File: config.mk
export PLATFORM = ihp-sg13g2
export DESIGN_NAME = mux_rr_n
export DESIGN_NICKNAME = d
export VERILOG_FILES = /design/src/rtl/mux_rr_n.sv
export SDC_FILE = /design/constraint.sdc
export NUM_CORES = 1
export LEC_CHECK = 0
export ABC_CLOCK_PERIOD_IN_PS = 1400
export BUFFER_PORTS_ARGS = -buffer_cell sg13g2_buf_4
export CAP_MARGIN = 20
export CORE_UTILIZATION = 50
export CTS_BUF_LIST = sg13g2_buf_2 sg13g2_buf_4 sg13g2_buf_8
export CTS_CLUSTER_DIAMETER = 50
export CTS_CLUSTER_SIZE = 7
export DETAILED_ROUTE_END_ITERATION = 10
export PLACE_DENSITY = 0.91
export SYNTH_ARGS = -nofsm -noshare
export SYNTH_HDL_FRONTEND = slang
export SYNTH_SLANG_ARGS = --single-unit
File: constraint.sdc
create_clock -name clk -period 1.4 [get_ports clk]
set_input_delay 0.28 -clock clk [delete_from_list [all_inputs] [get_ports clk]]
set_output_delay 0.28 -clock clk [all_outputs]
set_load 0.01 [all_outputs]
File: src/rtl/mux_rr_n.sv
`default_nettype none
// ============================================================================
//  Module   : mux_rr_n
//  Purpose  : N-channel, WIDTH-bit registered multiplexer with per-channel
//             valid/ready handshake and an internal arbiter (round-robin or
//             fixed lowest-index priority). One output register stage,
//             1-cycle latency, full throughput.
//  Revision : 1.0  initial release
// ============================================================================
module mux_rr_n #(
  parameter int WIDTH   = 64,
  parameter int N       = 4,
  parameter int RR_MODE = 1,
  parameter int SELW    = $clog2(N)
) (
  input  logic                 clk,
  input  logic                 rst_n,
  input  logic [N*WIDTH-1:0]   in_data,
  input  logic [N-1:0]         in_valid,
  output logic [N-1:0]         in_ready,
  output logic [WIDTH-1:0]     out_data,
  output logic [SELW-1:0]      out_sel,
  output logic                 out_valid,
  input  logic                 out_ready
);

  // Registered state and its next-state values
  logic [SELW-1:0]  ptr_q,       ptr_d;
  logic [WIDTH-1:0] out_data_q,  out_data_d;
  logic [SELW-1:0]  out_sel_q,   out_sel_d;
  logic             out_valid_q, out_valid_d;

  // Arbiter results
  logic             grant_valid;
  logic [SELW-1:0]  grant_idx;
  logic             reg_free;
  logic             xfer;

  // The output register can take a new beat when empty or being drained now
  assign reg_free = ~out_valid_q | out_ready;

  // Arbiter: scan from ptr (RR) or from 0 (fixed) and take the first valid channel.
  // The candidate index is one bit wider than SELW so ptr+k never overflows
  // before the modulo-N fold, which keeps non-power-of-2 N correct.
  always_comb begin : p_grant
    logic [SELW:0] cand;
    grant_valid = 1'b0;
    grant_idx   = '0;
    cand        = '0;
    for (int k = 0; k < N; k++) begin
      if (RR_MODE != 0) begin
        cand = {1'b0, ptr_q} + (SELW+1)'(k);
      end else begin
        cand = (SELW+1)'(k);
      end
      if (cand >= (SELW+1)'(N)) begin
        cand = cand - (SELW+1)'(N);
      end
      if (!grant_valid && in_valid[cand]) begin
        grant_valid = 1'b1;
        grant_idx   = cand[SELW-1:0];
      end
    end
  end

  // A transfer happens only out of reset, into a free register, on a valid grant
  assign xfer = rst_n & reg_free & grant_valid;

  // One-hot ready for the granted channel, forced low during reset
  always_comb begin : p_ready
    in_ready = '0;
    if (xfer) begin
      in_ready[grant_idx] = 1'b1;
    end
  end

  // Next-state: load on transfer, clear valid when free and idle, hold on stall
  always_comb begin : p_next
    out_data_d  = out_data_q;
    out_sel_d   = out_sel_q;
    out_valid_d = out_valid_q;
    ptr_d       = ptr_q;
    if (reg_free) begin
      out_valid_d = xfer;
    end
    if (xfer) begin
      out_data_d = in_data[int'(grant_idx)*WIDTH +: WIDTH];
      out_sel_d  = grant_idx;
      if (RR_MODE != 0) begin
        if (grant_idx == SELW'(N-1)) begin
          ptr_d = '0;
        end else begin
          ptr_d = grant_idx + 1'b1;
        end
      end else begin
        ptr_d = '0;
      end
    end
  end

  // State register with synchronous active-low reset; reset drops any held beat
  always_ff @(posedge clk) begin : p_regs
    if (!rst_n) begin
      out_data_q  <= '0;
      out_sel_q   <= '0;
      out_valid_q <= 1'b0;
      ptr_q       <= '0;
    end else begin
      out_data_q  <= out_data_d;
      out_sel_q   <= out_sel_d;
      out_valid_q <= out_valid_d;
      ptr_q       <= ptr_d;
    end
  end

  assign out_data  = out_data_q;
  assign out_sel   = out_sel_q;
  assign out_valid = out_valid_q;

endmodule
`default_nettype wire

File: ihp-sg13g2_excerpts/config.mk
# Excerpt of ihp-sg13g2/config.mk
# The design's config.mk overrides what is set with ?=.
export DONT_USE_CELLS += \
sg13g2_lgcp_1 \
sg13g2_sighold \
sg13g2_slgcp_1 \
sg13g2_dfrbp_2
export MIN_ROUTING_LAYER    ?= Metal2
export MAX_ROUTING_LAYER    ?= Metal5
File: ihp-sg13g2_excerpts/tech.lef
# Excerpt of ihp-sg13g2/lef/sg13g2_tech.lef
LAYER Metal1
  TYPE ROUTING ;
  DIRECTION HORIZONTAL ;
  PITCH 0.42 ;
  WIDTH 0.16 ;
END Metal1
LAYER Metal2
  TYPE ROUTING ;
  DIRECTION VERTICAL ;
  PITCH 0.48 ;
  WIDTH 0.20 ;
END Metal2
LAYER Metal3
  TYPE ROUTING ;
  DIRECTION HORIZONTAL ;
  PITCH 0.42 ;
  WIDTH 0.20 ;
END Metal3
LAYER Metal4
  TYPE ROUTING ;
  DIRECTION VERTICAL ;
  PITCH 0.48 ;
  WIDTH 0.20 ;
END Metal4
LAYER Metal5
  TYPE ROUTING ;
  DIRECTION HORIZONTAL ;
  PITCH 0.42 ;
  WIDTH 0.20 ;
END Metal5
# Excerpt of ihp-sg13g2/lef/sg13g2_stdcell.lef
SITE CoreSite
  CLASS CORE ;
  SIZE 0.48 BY 3.78 ;
END CoreSite
File: ihp-sg13g2_excerpts/setRC.tcl
# Excerpt of ihp-sg13g2/setRC.tcl
# kohm/um and pF/um, for estimates until the routed wires are extracted.
set_layer_rc -layer Metal2 -resistance 2.53519E-03 -capacitance 1.69121E-04
set_layer_rc -layer Metal3 -resistance 1.54329E-03 -capacitance 1.82832E-04
set_layer_rc -layer Metal4 -resistance 6.31424E-04 -capacitance 1.66454E-04
set_layer_rc -layer Metal5 -resistance 6.84051E-04 -capacitance 8.57431E-05
set_wire_rc -signal -resistance 2.07259E-03 -capacitance 1.73072E-04
set_wire_rc -clock -resistance 2.48603E-03 -capacitance 1.44812E-04
File: ihp-sg13g2_excerpts/cells.lib
/* An excerpt, not the whole library; the values are those that the flow read. It holds, for a
   selection of cell families, the type with the most instances after synthesis (run 1). It also
   covers part of the worst setup path after layout (run 1). Delay tables are given for some arcs of
   that path, cut to the rows and columns near its slews and loads. Everything else is left out. */
/* ihp-sg13g2/lib/sg13g2_stdcell_typ_1p20V_25C.lib */
library (sg13g2_stdcell_typ_1p20V_25C) {
  delay_model : table_lookup;
  capacitive_load_unit (1,pf);
  leakage_power_unit : "1pW";
  time_unit : "1ns";
  voltage_unit : "1V";
  nom_temperature : 25;
  nom_voltage : 1.2;
  operating_conditions (sg13g2_stdcell_typ_1p20V_25C) {
    process : 1;
    temperature : 25;
    voltage : 1.2;
  }
  lu_table_template (TIMING_DELAY_7x7ds1) {
    variable_1 : input_net_transition;
    variable_2 : total_output_net_capacitance;
  }
  cell (sg13g2_and3_1) {
    area : 12.7008;
    cell_leakage_power : 146.662;
    pin (X) {
      direction : "output";
      function : "(A*B*C)";
    }
    pin (A) {
      direction : "input";
      capacitance : 0.00253572;
    }
    pin (B) {
      direction : "input";
      capacitance : 0.00251441;
    }
    pin (C) {
      direction : "input";
      capacitance : 0.00252248;
    }
  }
  cell (sg13g2_buf_8) {
    area : 23.5872;
    pin (X) {
      direction : "output";
      function : "A";
      timing () {
        related_pin : "A";
        timing_sense : positive_unate;
        timing_type : combinational;
        cell_fall (TIMING_DELAY_7x7ds1) {
          index_1 ("0.0186, 0.0966");
          index_2 ("0.001, 0.1872, 0.312");
          values ( \
            "0.0630408, 0.128584, 0.164302", \
            "0.100198, 0.166951, 0.202729" \
          );
        }
      }
    }
    pin (A) {
      direction : "input";
      capacitance : 0.00856578;
    }
  }
  cell (sg13g2_inv_1) {
    area : 5.4432;
    cell_leakage_power : 63.0032;
    pin (Y) {
      direction : "output";
      function : "!(A)";
    }
    pin (A) {
      direction : "input";
      capacitance : 0.00286745;
    }
  }
  cell (sg13g2_nand2_2) {
    area : 10.8864;
    pin (Y) {
      direction : "output";
      function : "!(A*B)";
      timing () {
        related_pin : "A";
        timing_sense : negative_unate;
        timing_type : combinational;
        cell_rise (TIMING_DELAY_7x7ds1) {
          index_1 ("0.0186, 0.0966, 0.174");
          index_2 ("0.001, 0.0468, 0.078");
          values ( \
            "0.0204448, 0.0866931, 0.130066", \
            "0.0389719, 0.129352, 0.17423", \
            "0.0479238, 0.162963, 0.213153" \
          );
        }
      }
    }
    pin (A) {
      direction : "input";
      capacitance : 0.00559162;
    }
    pin (B) {
      direction : "input";
      capacitance : 0.00571313;
    }
  }
  cell (sg13g2_nor2b_2) {
    area : 12.7008;
    pin (Y) {
      direction : "output";
      function : "!(A+!B_N)";
      timing () {
        related_pin : "A";
        timing_sense : negative_unate;
        timing_type : combinational;
        cell_fall (TIMING_DELAY_7x7ds1) {
          index_1 ("0.0186, 0.0966");
          index_2 ("0.001, 0.0468");
          values ( \
            "0.0200522, 0.0762119", \
            "0.0392955, 0.122412" \
          );
        }
      }
    }
    pin (A) {
      direction : "input";
      capacitance : 0.00567165;
    }
    pin (B_N) {
      direction : "input";
      capacitance : 0.00268047;
    }
  }
  cell (sg13g2_o21ai_1) {
    area : 9.072;
    cell_leakage_power : 126.64;
    pin (Y) {
      direction : "output";
      function : "!((A1+A2)*B1)";
    }
    pin (A1) {
      direction : "input";
      capacitance : 0.00337155;
    }
    pin (A2) {
      direction : "input";
      capacitance : 0.0033406;
    }
    pin (B1) {
      direction : "input";
      capacitance : 0.00320963;
    }
  }
  cell (sg13g2_or4_1) {
    area : 14.5152;
    pin (X) {
      direction : "output";
      function : "(A+B+C+D)";
      timing () {
        related_pin : "B";
        timing_sense : positive_unate;
        timing_type : combinational;
        cell_fall (TIMING_DELAY_7x7ds1) {
          index_1 ("0.0186, 0.0966");
          index_2 ("0.001, 0.0234");
          values ( \
            "0.181325, 0.268258", \
            "0.207851, 0.294941" \
          );
        }
      }
    }
    pin (A) {
      direction : "input";
      capacitance : 0.00258785;
    }
    pin (B) {
      direction : "input";
      capacitance : 0.00249715;
    }
    pin (C) {
      direction : "input";
      capacitance : 0.00246439;
    }
    pin (D) {
      direction : "input";
      capacitance : 0.00238229;
    }
  }
}
# == Cells and area after synthesis (run 1), for the excerpt's cell types ==
# synth_cells_by_type
cell_type,count,total_area_um2
inv_1,136,740.3
o21ai_1,129,1170.3
and3_1,127,1613.0
buf_8,22,518.9
nor2b_2,2,25.4
or4_1,1,14.5
nand2_2,1,10.9
types not in the excerpt (26),434,7057.9
total,852,11151.2

# == Slew, load and delay along the final worst setup path (run 1) ==
# Extracted parasitics: loads include the wires, and delays are computed at the effective capacitance, not at the whole load.
# layout_launch
kind,reg-to-output
launch_clock_arrival_ns,0.2230
# layout_arcs
cell_type,arc,edges,wire_delay_in_ns,input_slew_ns,fanout,load_pF,cell_delay_ns,out_arrival_ns
dfrbpq_2,CLK->Q,rise->rise,0.0000,0.0290,5,0.0278,0.2141,0.4371
nor2b_2,A->Y,rise->fall,0.0006,0.0677,2,0.0077,0.0429,0.4806
or4_1,B->X,fall->fall,0.0001,0.0296,2,0.0148,0.2385,0.7192
buf_8,A->X,fall->fall,0.0002,0.0801,4,0.0389,0.1058,0.8252
buf_8,A->X,fall->fall,0.0002,0.0309,2,0.0109,0.0724,0.8978
nand2_2,A->Y,fall->rise,0.0001,0.0201,5,0.0208,0.0495,0.9474
buf_1,A->X,rise->rise,0.0003,0.0592,1,0.0095,0.0919,1.0396
nor2b_2,A->Y,rise->fall,0.0001,0.0480,1,0.0058,0.0342,1.0739
buf_4,A->X,fall->fall,0.0001,0.0286,1,0.0133,0.0757,1.1497
# layout_path_end
arrival_ns,1.1498
required_time_ns,1.1200
path_slack_ns,-0.0298

==> impl_metrics.csv, run 1 <==
group,metric,value,unit
sta,finalCritPeriodShare,1.021,
clock_tree,cts-buffers-inserted,17,
clock_tree,clk_latency,0.22,ns
grt,grt_util_all_layers,0.1337,
critical_path,required,1.12,ns
clock_tree,cts.sinks,69,
final_layout,n_antenna_cell,0,
drt,remaining_drc_errors,0,
worst_hold_path,holdCritPathClass,"in -> reg",
status,violations,"max-fanout violations, negative setup slack",
power,sequentialPowerShare,0.453,
sta,drv_fanout,1,
floorplan,die_w,184.3,µm
sta,max_freq,699.4,MHz
sta,whs,0.2290,ns
final_layout,multi_input_area,5625,µm²
critical_path,start_kind,"flip-flop",
final_layout,drive_above_1_share,0.3462,
placed_design,io_buffers,333,
critical_path,critPathMaxFanout,5,
critical_path,end_kind,"output port",
flow_run,maxCapViolCount,0,
sta,finalSetupViolations,4,
sta,setup_slack,-0.02984,ns
sta,slew_headroom,0.9043,
logic_synthesis,synth-seq-area-share,0.3031,
logic_synthesis,synth_area_per_cell,13.09,µm²
sta,rsz0062_at_grt,"yes",
floorplan,fp-row-count,39,
drt,vias_per_cell,5.523,
critical_path,r2r_start,"ptr_q[0]",
grt,grt_max_degree,17,
critical_path,crit_type,"reg -> out",
grt,overflow,0,
clock_tree,cts_tree,"done",
logic_synthesis,ys_seq_elements,69,
floorplan,core-area,21940,µm²
critical_path,worstSetupStartpoint,"ptr_q[0]",
final_layout,layout.nets,1649,
floorplan,start_util,0.5084,
floorplan,dieHeight,184.3,µm
drt,drt_iter0_markers,713,
floorplan,taps,0,
final_layout,seq_area,3386,µm²
logic_synthesis,synth_top_area_share,0.3031,
clock_tree,clk_pin_slew,0.03,ns
final_layout,syn2layout_area_growth,59.39,%
clock_tree,clockRootBuffer,"buf_8",
logic_synthesis,synth.distinct_cells,33,
drt,drt_wl_total,35380,µm
critical_path,cp.arrival,1.15,ns
status,status,"complete, but fails checks",
power,swShare,0.2476,
final_layout,fill_cells,862,
sta,hold_viol_final,0,
grt,grt_use_metal4,0.005695,
grt,metal2_usage,0.3408,
power,power.switching,1.738,mW
clock_tree,clockBufferDepth,2,
floorplan,design.die.area,33980,µm²
power,cellPowerDensity,395.0,nW/µm²
drt,drtAntennaViolNets,0,
power,peakVddDrop,0.01538,V
grt,busiest_layer,"Metal2",
placed_design,gp_congestion,0.6072,
clock_tree,h-tree-depth,4,
power,clkPwrFrac,0.214,
logic_synthesis,synthTopCellsByArea,"dfrbpq_1, and3_1, o21ai_1",
grt,grt_use_metal3,0.2035,
grt,grt_pass1_vias,7565,
logic_synthesis,synth_area_leader_cell,"dfrbpq_1",
drt,drtPass1Iterations,5,
logic_synthesis,ys.warnings.count,1,
drt,vias,7704,
clock_tree,ctsHoldBuffers,0,
critical_path,critPathSlowestCell,"or4_1",
grt,antenna_found_initial,0,
power,p_leak,453.9,nW
placed_design,hpwl,29690,µm
worst_hold_path,min-delay-start,"rst_n",
power,comb_power_share,0.333,
power,p_int,5.282,mW
grt,grt_pass1_wl,51940,µm
critical_path,critPathMaxStageDelay,0.24,ns
sta,period_needed,1.430,ns
drt,wire_per_inst,25.36,µm
sta,worstMarginPinSlew,0.2400,ns
power,total_power,7.020,mW
sta,fin_worst_skew,0.003730,ns
sta,timing.final.max_slew_violations,0,
logic_synthesis,synth_area,11150,µm²
floorplan,ios,334,
critical_path,worstPathCellList,"nor2b_2 -> or4_1 -> buf_8 -> buf_8 -> nand2_2 -> buf_1 -> nor2b_2 -> buf_4",
logic_synthesis,synthCells,852,
-- per-layer routing --
layer,share of wire,routed length [µm]
Metal2,0.52,18420
Metal3,0.43,15190
Metal4,0.049,1734
Metal5,0.00096,34
-- path summary, 6_finish.rpt --
check | depth (start not counted) | slack (ns) | endpoint
setup reg to reg | 10 | 0.02 | out_data[46]
setup / recovery | 8 | -0.03 | in_ready[0]
hold reg to reg | 2 | 0.31 | out_sel[0]
hold / removal | 3 | 0.23 | ptr_q[0]
-- repair_timing --
action,in CTS,in global routing
endpoints found under the setup margin,18,67
pin swaps,4,16
setup buffers,13,12
endpoints found under the hold margin,0,0
gates resized for setup,7,35
-- cells in the mapped netlist, drive strengths merged --
| library cell | instances |
|---|---|
| a21oi | 136 |
| inv | 136 |
| o21ai | 129 |
| and3 | 128 |
| buf | 86 |
| dfrbpq | 69 |
| nand2 | 68 |
| nand3 | 66 |
| nor2b | 6 |
| and2 | 4 |
| nand2b | 4 |
| nor3 | 4 |
| nor2 | 3 |
| nor4 | 3 |
| a221oi | 2 |
| a22oi | 2 |
| and4 | 1 |
| nand3b | 1 |
| nand4 | 1 |
| or2 | 1 |
| or4 | 1 |
| tiehi | 1 |
-- critical path, delay by kind of cell (launching register included) --
family | cells | cell delay [ns]
flip-flops | 1 | 0.21
buffers and inverters | 4 | 0.35
AND/OR/NAND/NOR | 4 | 0.36
-- kinds of logic after synthesis --
family	synth area share
flip-flops	0.3031
AO/OA/AOI/OAI	0.2309
other	0.0006508
AND/OR/NAND/NOR	0.2717
buffers and inverters	0.1936
-- placed cells by master (no fill, tap or decap), types with 24 or more instances in the layout --
cell      instances
buf_4           349
inv_1           147
o21ai_1         129
and3_1          127
a21oi_1         112
buf_1           104
tiehi            69
nand2_1          67
nand3_1          66
dfrbpq_1         66
buf_8            50
buf_2            46
a21oi_2          24
-- area by class of cell --
type	instances	area share
tie cells	69	0.02817
flip-flops and latches	69	0.1905
inverters	136	0.04165
multi-input cells	560	0.3165
clock inverters	11	0.003369
clock buffers	17	0.02256
repair buffers	533	0.3973
-- sequential cells by signal (all words and copies together), names as in the netlist --
signal	count
ptr_q	2
out_data	64
out_sel	2
out_valid	1
-- stage by stage --
| stage | instances | utilization | instance area, µm² | TNS [ns] | setup slack, ns |
|---|---|---|---|---|---|
| CTS | 1385 | 0.8021 | 17590 | -0.08450 | -0.04125 |
| global route | 1395 | 0.8103 | 17770 | -3.950 | -0.1468 |
| finish | 1395 | 0.8103 | 17770 | -0.09913 | -0.02984 |
| detailed placement | 1344 | 0.7744 | 16990 | -3.921 | -0.2846 |
| global placement | 1337 | 0.7720 | 16940 | -0.00004696 | -0.00004696 |
| floorplan | 920 | - | 11640 | 0 | 0.07402 |
-- power groups by stage --
stage	combinational (mW)	sequential (mW)	clock, mW
2_1_floorplan	1.09	3.22	0
3_3_place_gp	2.15	3.19	0
3_5_place_dp	2.21	3.20	0
4_1_cts	2.26	3.18	1.53
5_1_grt	2.51	3.20	1.62
6_report	2.34	3.18	1.50
No activity file was read; power rests on OpenSTA's default activity.
==> run 2, diff against run 1 <==
ABC_CLOCK_PERIOD_IN_PS = default   (was 1400)
CELL_PAD_IN_SITES_DETAIL_PLACEMENT = 1   (was default)
CELL_PAD_IN_SITES_GLOBAL_PLACEMENT = 1   (was default)
CORE_UTILIZATION = 36   (was 50)
PLACE_DENSITY = 0.9   (was 0.91)
==> run 2 against run 1 <==
  * The flow still finishes with violations (max-fanout violations, negative setup slack)
  * Die area increased by 31%
  * Core utilization decreased by 21 points
  * Register-to-register slack got worse by 0.16 ns
  * Clock skew increased by 0.00088 ns
  * Routed wire length increased by 19%
  * Non-clock buffer count increased by 13
  * Largest power group unchanged
==> impl_metrics.csv, run 2 (synthesis gave the netlist of run 1 again) <==
group,metric,value,unit
status,status,"complete, but fails checks",
status,violations,"max-fanout violations, negative setup slack",
grt,grt_pass1_wl,59770,µm
floorplan,fp-row-count,46,
drt,remaining_drc_errors,0,
sta,worstMarginPinSlew,0.2233,ns
final_layout,n_antenna_cell,0,
placed_design,io_buffers,333,
clock_tree,cts.sinks,69,
sta,rsz0062_at_grt,"yes",
placed_design,placed_cells,1352,
clock_tree,cts_tree,"done",
drt,drt_iter0_markers,543,
sta,hold_viol_final,0,
sta,drv_fanout,1,
floorplan,ios,334,
final_layout,seq_area,3386,µm²
power,cellPowerDensity,398.9,nW/µm²
sta,finalSetupViolations,35,
sta,max_freq,650.9,MHz
critical_path,r2r_slack,-0.14,ns
drt,drtPass1Iterations,4,
critical_path,critPathMaxFanout,4,
clock_tree,clockRootBuffer,"buf_8",
placed_design,hpwl,33900,µm
grt,antenna_found_initial,0,
clock_tree,cts-buffers-inserted,17,
drt,drtAntennaViolNets,0,
final_layout,final_cell_mix,"buf_4, inv_1, o21ai_1",
sta,fin_worst_skew,0.004613,ns
clock_tree,h-tree-depth,4,
critical_path,required,1.52,ns
critical_path,start_kind,"flip-flop",
critical_path,critPathMaxStageDelay,0.22,ns
floorplan,design.die.area,44520,µm²
sta,slew_headroom,0.9109,
drt,vias_per_cell,5.619,
drt,highest_layer,"Metal5",
floorplan,core-area,30550,µm²
critical_path,cp_common_cell,"buf_1",
sta,period_needed,1.536,ns
sta,finalCritPeriodShare,1.097,
drt,wl_metal2,23660,µm
final_layout,fill_cells,2231,
grt,grt_util_all_layers,0.1180,
drt,wl_metal4,1374,µm
drt,drt_wl_total,41940,µm
floorplan,die_w,211,µm
sta,setup_slack,-0.1363,ns
final_layout,drive_above_1_share,0.3629,
clock_tree,clk_latency,0.23,ns
drt,wire_per_inst,29.78,µm
critical_path,end_kind,"flip-flop",
worst_hold_path,holdCritPathClass,"in -> reg",
critical_path,crit_type,"reg -> reg",
sta,timing.final.max_slew_violations,0,
power,p_leak,763.7,nW
final_layout,layout.nets,1662,
floorplan,dieHeight,211,µm
flow_run,maxCapViolCount,0,
final_layout,multi_input_area,5634,µm²
final_layout,final_core_util,0.6041,
clock_tree,clk_pin_slew,0.03,ns
final_layout,final_cells,1408,
drt,wl_metal3,16900,µm
final_layout,largest_reg_flops,64,
floorplan,taps,0,
critical_path,cp.arrival,1.65,ns
grt,grt_pass1_vias,8102,
clock_tree,ctsHoldBuffers,0,
floorplan,start_util,0.3651,
grt,grt_max_degree,17,
placed_design,gp_congestion,0.6066,
critical_path,worstPathCellList,"buf_8 -> nand2_2 -> a221oi_1 -> buf_1 -> buf_1 -> buf_1 -> buf_1 -> buf_1 -> buf_1 -> buf_1 -> buf_1 -> nor4_1 -> nor3_1 -> nor3_1",
final_layout,syn2layout_area_growth,65.47,%
grt,overflow,0,
power,peakVddDrop,0.004729,V
drt,vias,7911,
critical_path,critPathSlowestCell,"dfrbpq_2",
clock_tree,clockBufferDepth,2,
final_layout,final_common_cell,"buf_4",
[run 2: changes by cell type in the layout (fill, tap and decap cells not counted), sizes merged]
cell  delta
buf     +13
[run 2: power by group]
group,internal [mW],switching [mW]
clock,0.907,0.633
combinational,1.51,1.13
sequential,3.06,0.116
total,5.48,1.88
[run 2: worst paths after layout]
check	depth (start not counted)	to	startpoint
setup / recovery	14	ptr_q[1]	ptr_q[1]
hold / removal	3	ptr_q[0]	rst_n
setup reg to reg	14	ptr_q[1]	ptr_q[1]
hold reg to reg	2	out_sel[0]	out_sel[0]
[run 2: layout make-up]
type,instances,share of cell area
clock inverter,11,0.003245
multi-input combinational,560,0.3053
sequential,69,0.1835
clock buffer,17,0.02173
inverter,136,0.04041
tie,69,0.02714
timing repair buffer,546,0.4187
[run 2: critical path: cells and delay by family (launching register included)]
kind                   cells  cell delay, ns
DFF                        1            0.22
AOI/OAI and AO/OA          1            0.22
and+or+nand+nor            4            0.29
buffers and inverters      9            0.69
[run 2: metal layers]
metal,track usage,up-vias
Metal1,-,3949
Metal4,0.003775,6
Metal2,0.3158,3717
Metal5,0,-
Metal3,0.1694,239
[run 2: timing repair]
| action | CTS | global route |
|---|---|---|
| setup buffers | 18 | 14 |
| gates resized for setup | 13 | 75 |
| pin swaps | 9 | 51 |
| setup endpoints to repair | 12 | 68 |
[run 2: through the flow]
step / setup WS, ns / power, mW / TNS, ns / instance area [µm²] / hold WS [ns]
4_1_cts: -0.06054 / 7.126 / -0.2577 / 17820 / 0.2002
3_5_place_dp: -0.1640 / 5.533 / -2.941 / 17170 / 0.2981
3_3_place_gp: -0.03004 / 5.430 / -0.09588 / 17150 / 0.2927
6_report: -0.1363 / 7.360 / -1.793 / 18450 / 0.2261
2_1_floorplan: 0.07402 / 4.305 / 0 / 11640 / 0.3003
5_1_grt: -0.2166 / 7.675 / -6.247 / 18450 / 0.1973
==> run 3, diff against run 2 <==
BUFFER_PORTS_ARGS = default   (was -buffer_cell sg13g2_buf_4)
CORE_ASPECT_RATIO = 1.1   (was default)
CORE_UTILIZATION = 48   (was 36)
DONT_BUFFER_PORTS = 1   (was default)
PLACE_DENSITY = 0.91   (was 0.9)
==> run 3 against run 2 <==
  * The flow still finishes with violations (max-fanout violations, negative setup slack)
  * First-iteration DRC count rose by 3.9%
  * Clock-buffer cell count stayed put
  * Register-to-register slack gained 0.08 ns
  * Global-route usage increased by 0.31 points
  * Largest cell class is now multi-input combinational cells
==> impl_metrics.csv, run 3 (synthesis gave the netlist of run 1 again) <==
group,metric,value,unit
worst_hold_path,min-delay-start,"rst_n",
final_layout,final_common_cell,"inv_1",
sta,max_freq,680.4,MHz
placed_design,hpwl,27380,µm
floorplan,core-area,22470,µm²
final_layout,fill_cells,1682,
clock_tree,cts_tree,"done",
floorplan,fp-row-count,41,
sta,setup_slack,-0.06973,ns
critical_path,end_kind,"output port",
grt,grt_max_degree,17,
floorplan,taps,0,
critical_path,cp.arrival,1.19,ns
power,p_leak,560.4,nW
power,peakVddDrop,0.008891,V
floorplan,dieHeight,194.9,µm
drt,drt_iter0_markers,564,
clock_tree,clk_pin_slew,0.03,ns
clock_tree,ctsHoldBuffers,0,
final_layout,final_cell_mix,"inv_1, o21ai_1, and3_1",
floorplan,ios,334,
final_layout,seq_area,3386,µm²
sta,drv_fanout,1,
drt,wire_per_inst,32.96,µm
final_layout,layout.nets,1305,
critical_path,r2r_start,"ptr_q[1]",
critical_path,crit_type,"reg -> out",
final_layout,multi_input_area,5628,µm²
critical_path,required,1.12,ns
drt,remaining_drc_errors,0,
sta,worstMarginPinSlew,0.2990,ns
final_layout,largest_reg_flops,64,
clock_tree,clockRootBuffer,"buf_8",
floorplan,design.die.area,35140,µm²
drt,drtAntennaViolNets,0,
floorplan,die_w,180.3,µm
clock_tree,h-tree-depth,4,
critical_path,r2r_slack,-0.06,ns
clock_tree,clockBufferDepth,2,
critical_path,critPathMaxFanout,6,
placed_design,gp_congestion,0.6064,
sta,timing.final.max_slew_violations,0,
sta,finalSetupViolations,18,
sta,whs,0.1502,ns
critical_path,reg2reg_to,"out_data[7]",
sta,period_needed,1.470,ns
critical_path,ff2ff_path_depth,9,
drt,drtPass1Iterations,5,
worst_hold_path,whs_path_depth,2,
sta,hold_viol_final,0,
drt,vias,6710,
grt,grt_pass1_wl,48610,µm
sta,rsz0062_at_grt,"yes",
worst_hold_path,holdCritPathClass,"in -> reg",
final_layout,drive_above_1_share,0.1513,
grt,grt_util_all_layers,0.1211,
placed_design,io_buffers,0,
sta,finalCritPeriodShare,1.050,
grt,overflow,0,
drt,vias_per_cell,6.384,
drt,drt_wl_total,34650,µm
status,violations,"max-fanout violations, negative setup slack",
critical_path,start_kind,"flip-flop",
sta,fin_worst_skew,0.004515,ns
worst_hold_path,holdPathEnd,"ptr_q[0]",
clock_tree,cts.sinks,69,
final_layout,n_antenna_cell,0,
status,status,"complete, but fails checks",
flow_run,maxCapViolCount,0,
floorplan,start_util,0.4964,
clock_tree,cts-buffers-inserted,17,
power,cellPowerDensity,492.9,nW/µm²
grt,antenna_found_initial,0,
clock_tree,clk_latency,0.23,ns
final_layout,syn2layout_area_growth,14.90,%
sta,slew_headroom,0.8808,
power,total_power,6.315,mW
grt,grt_pass1_vias,6481,
[run 3: metrics by stage]
| stage | area (µm²) | utilization | cells | setup TNS, ns | setup slack [ns] |
|---|---|---|---|---|---|
| floorplan | 11640 | - | 920 | 0 | 0.07402 |
| global placement | 11670 | 0.5194 | 985 | 0 | 0.01460 |
| detailed placement | 11680 | 0.5200 | 987 | -0.9329 | -0.08520 |
| CTS | 12330 | 0.5489 | 1035 | 0 | 0.001566 |
| global route | 12810 | 0.5703 | 1051 | -4.674 | -0.1444 |
| finish | 12810 | 0.5703 | 1051 | -0.5171 | -0.06973 |
[run 3: routing by layer]
metal | up-vias | GRT usage | wire length, µm
Metal5 | - | 0 | 5
Metal4 | 2 | 0.003037 | 1891
Metal3 | 258 | 0.1785 | 14210
Metal2 | 3208 | 0.3194 | 18540
Metal1 | 3242 | - | -
[run 3: final cells by class]
| class | instances | share of cell area |
|---|---|---|
| clock buffers | 17 | 0.03129 |
| inverters | 136 | 0.05792 |
| repair buffers | 189 | 0.1636 |
| clock inverters | 11 | 0.004673 |
| multi-input cells | 560 | 0.4393 |
| tie cells | 69 | 0.03908 |
| flip-flops and latches | 69 | 0.2642 |
[run 3: timing repair]
action                     4_1_cts  5_1_grt
hold endpoints to repair         0        0
gates resized for setup         10       74
pin swaps                        9       32
setup buffers                   20       18
setup endpoints to repair       13       65
[run 3: report_power, final]
part / switching (mW) / internal [mW]
Combinational: 0.806 / 0.699
Clock: 0.592 / 0.906
Sequential: 0.245 / 3.07
Total: 1.64 / 4.67
[run 3: how the worst max path moves through the flow]
stage	start	to	slack, ns	cells past startpoint
after detailed placement	in_valid[1]	out_data[56]	-0.09	9
after global placement	in_valid[2]	out_data[17]	0.01	8
after CTS	ptr_q[0]	in_ready[3]	0.002	6
final	ptr_q[1]	in_ready[3]	-0.07	6
after floorplan	in_valid[1]	in_ready[3]	0.07	8
after global routing	ptr_q[1]	in_ready[3]	-0.14	6
[run 3: worst max-delay path, stage by stage, from the launching register on]
cell and delay (ns):
dfrbpq_2 0.23, buf_8 0.10, nand4_1 0.20, buf_4 0.15, buf_8 0.08, nand2_2 0.06, and2_2 0.13
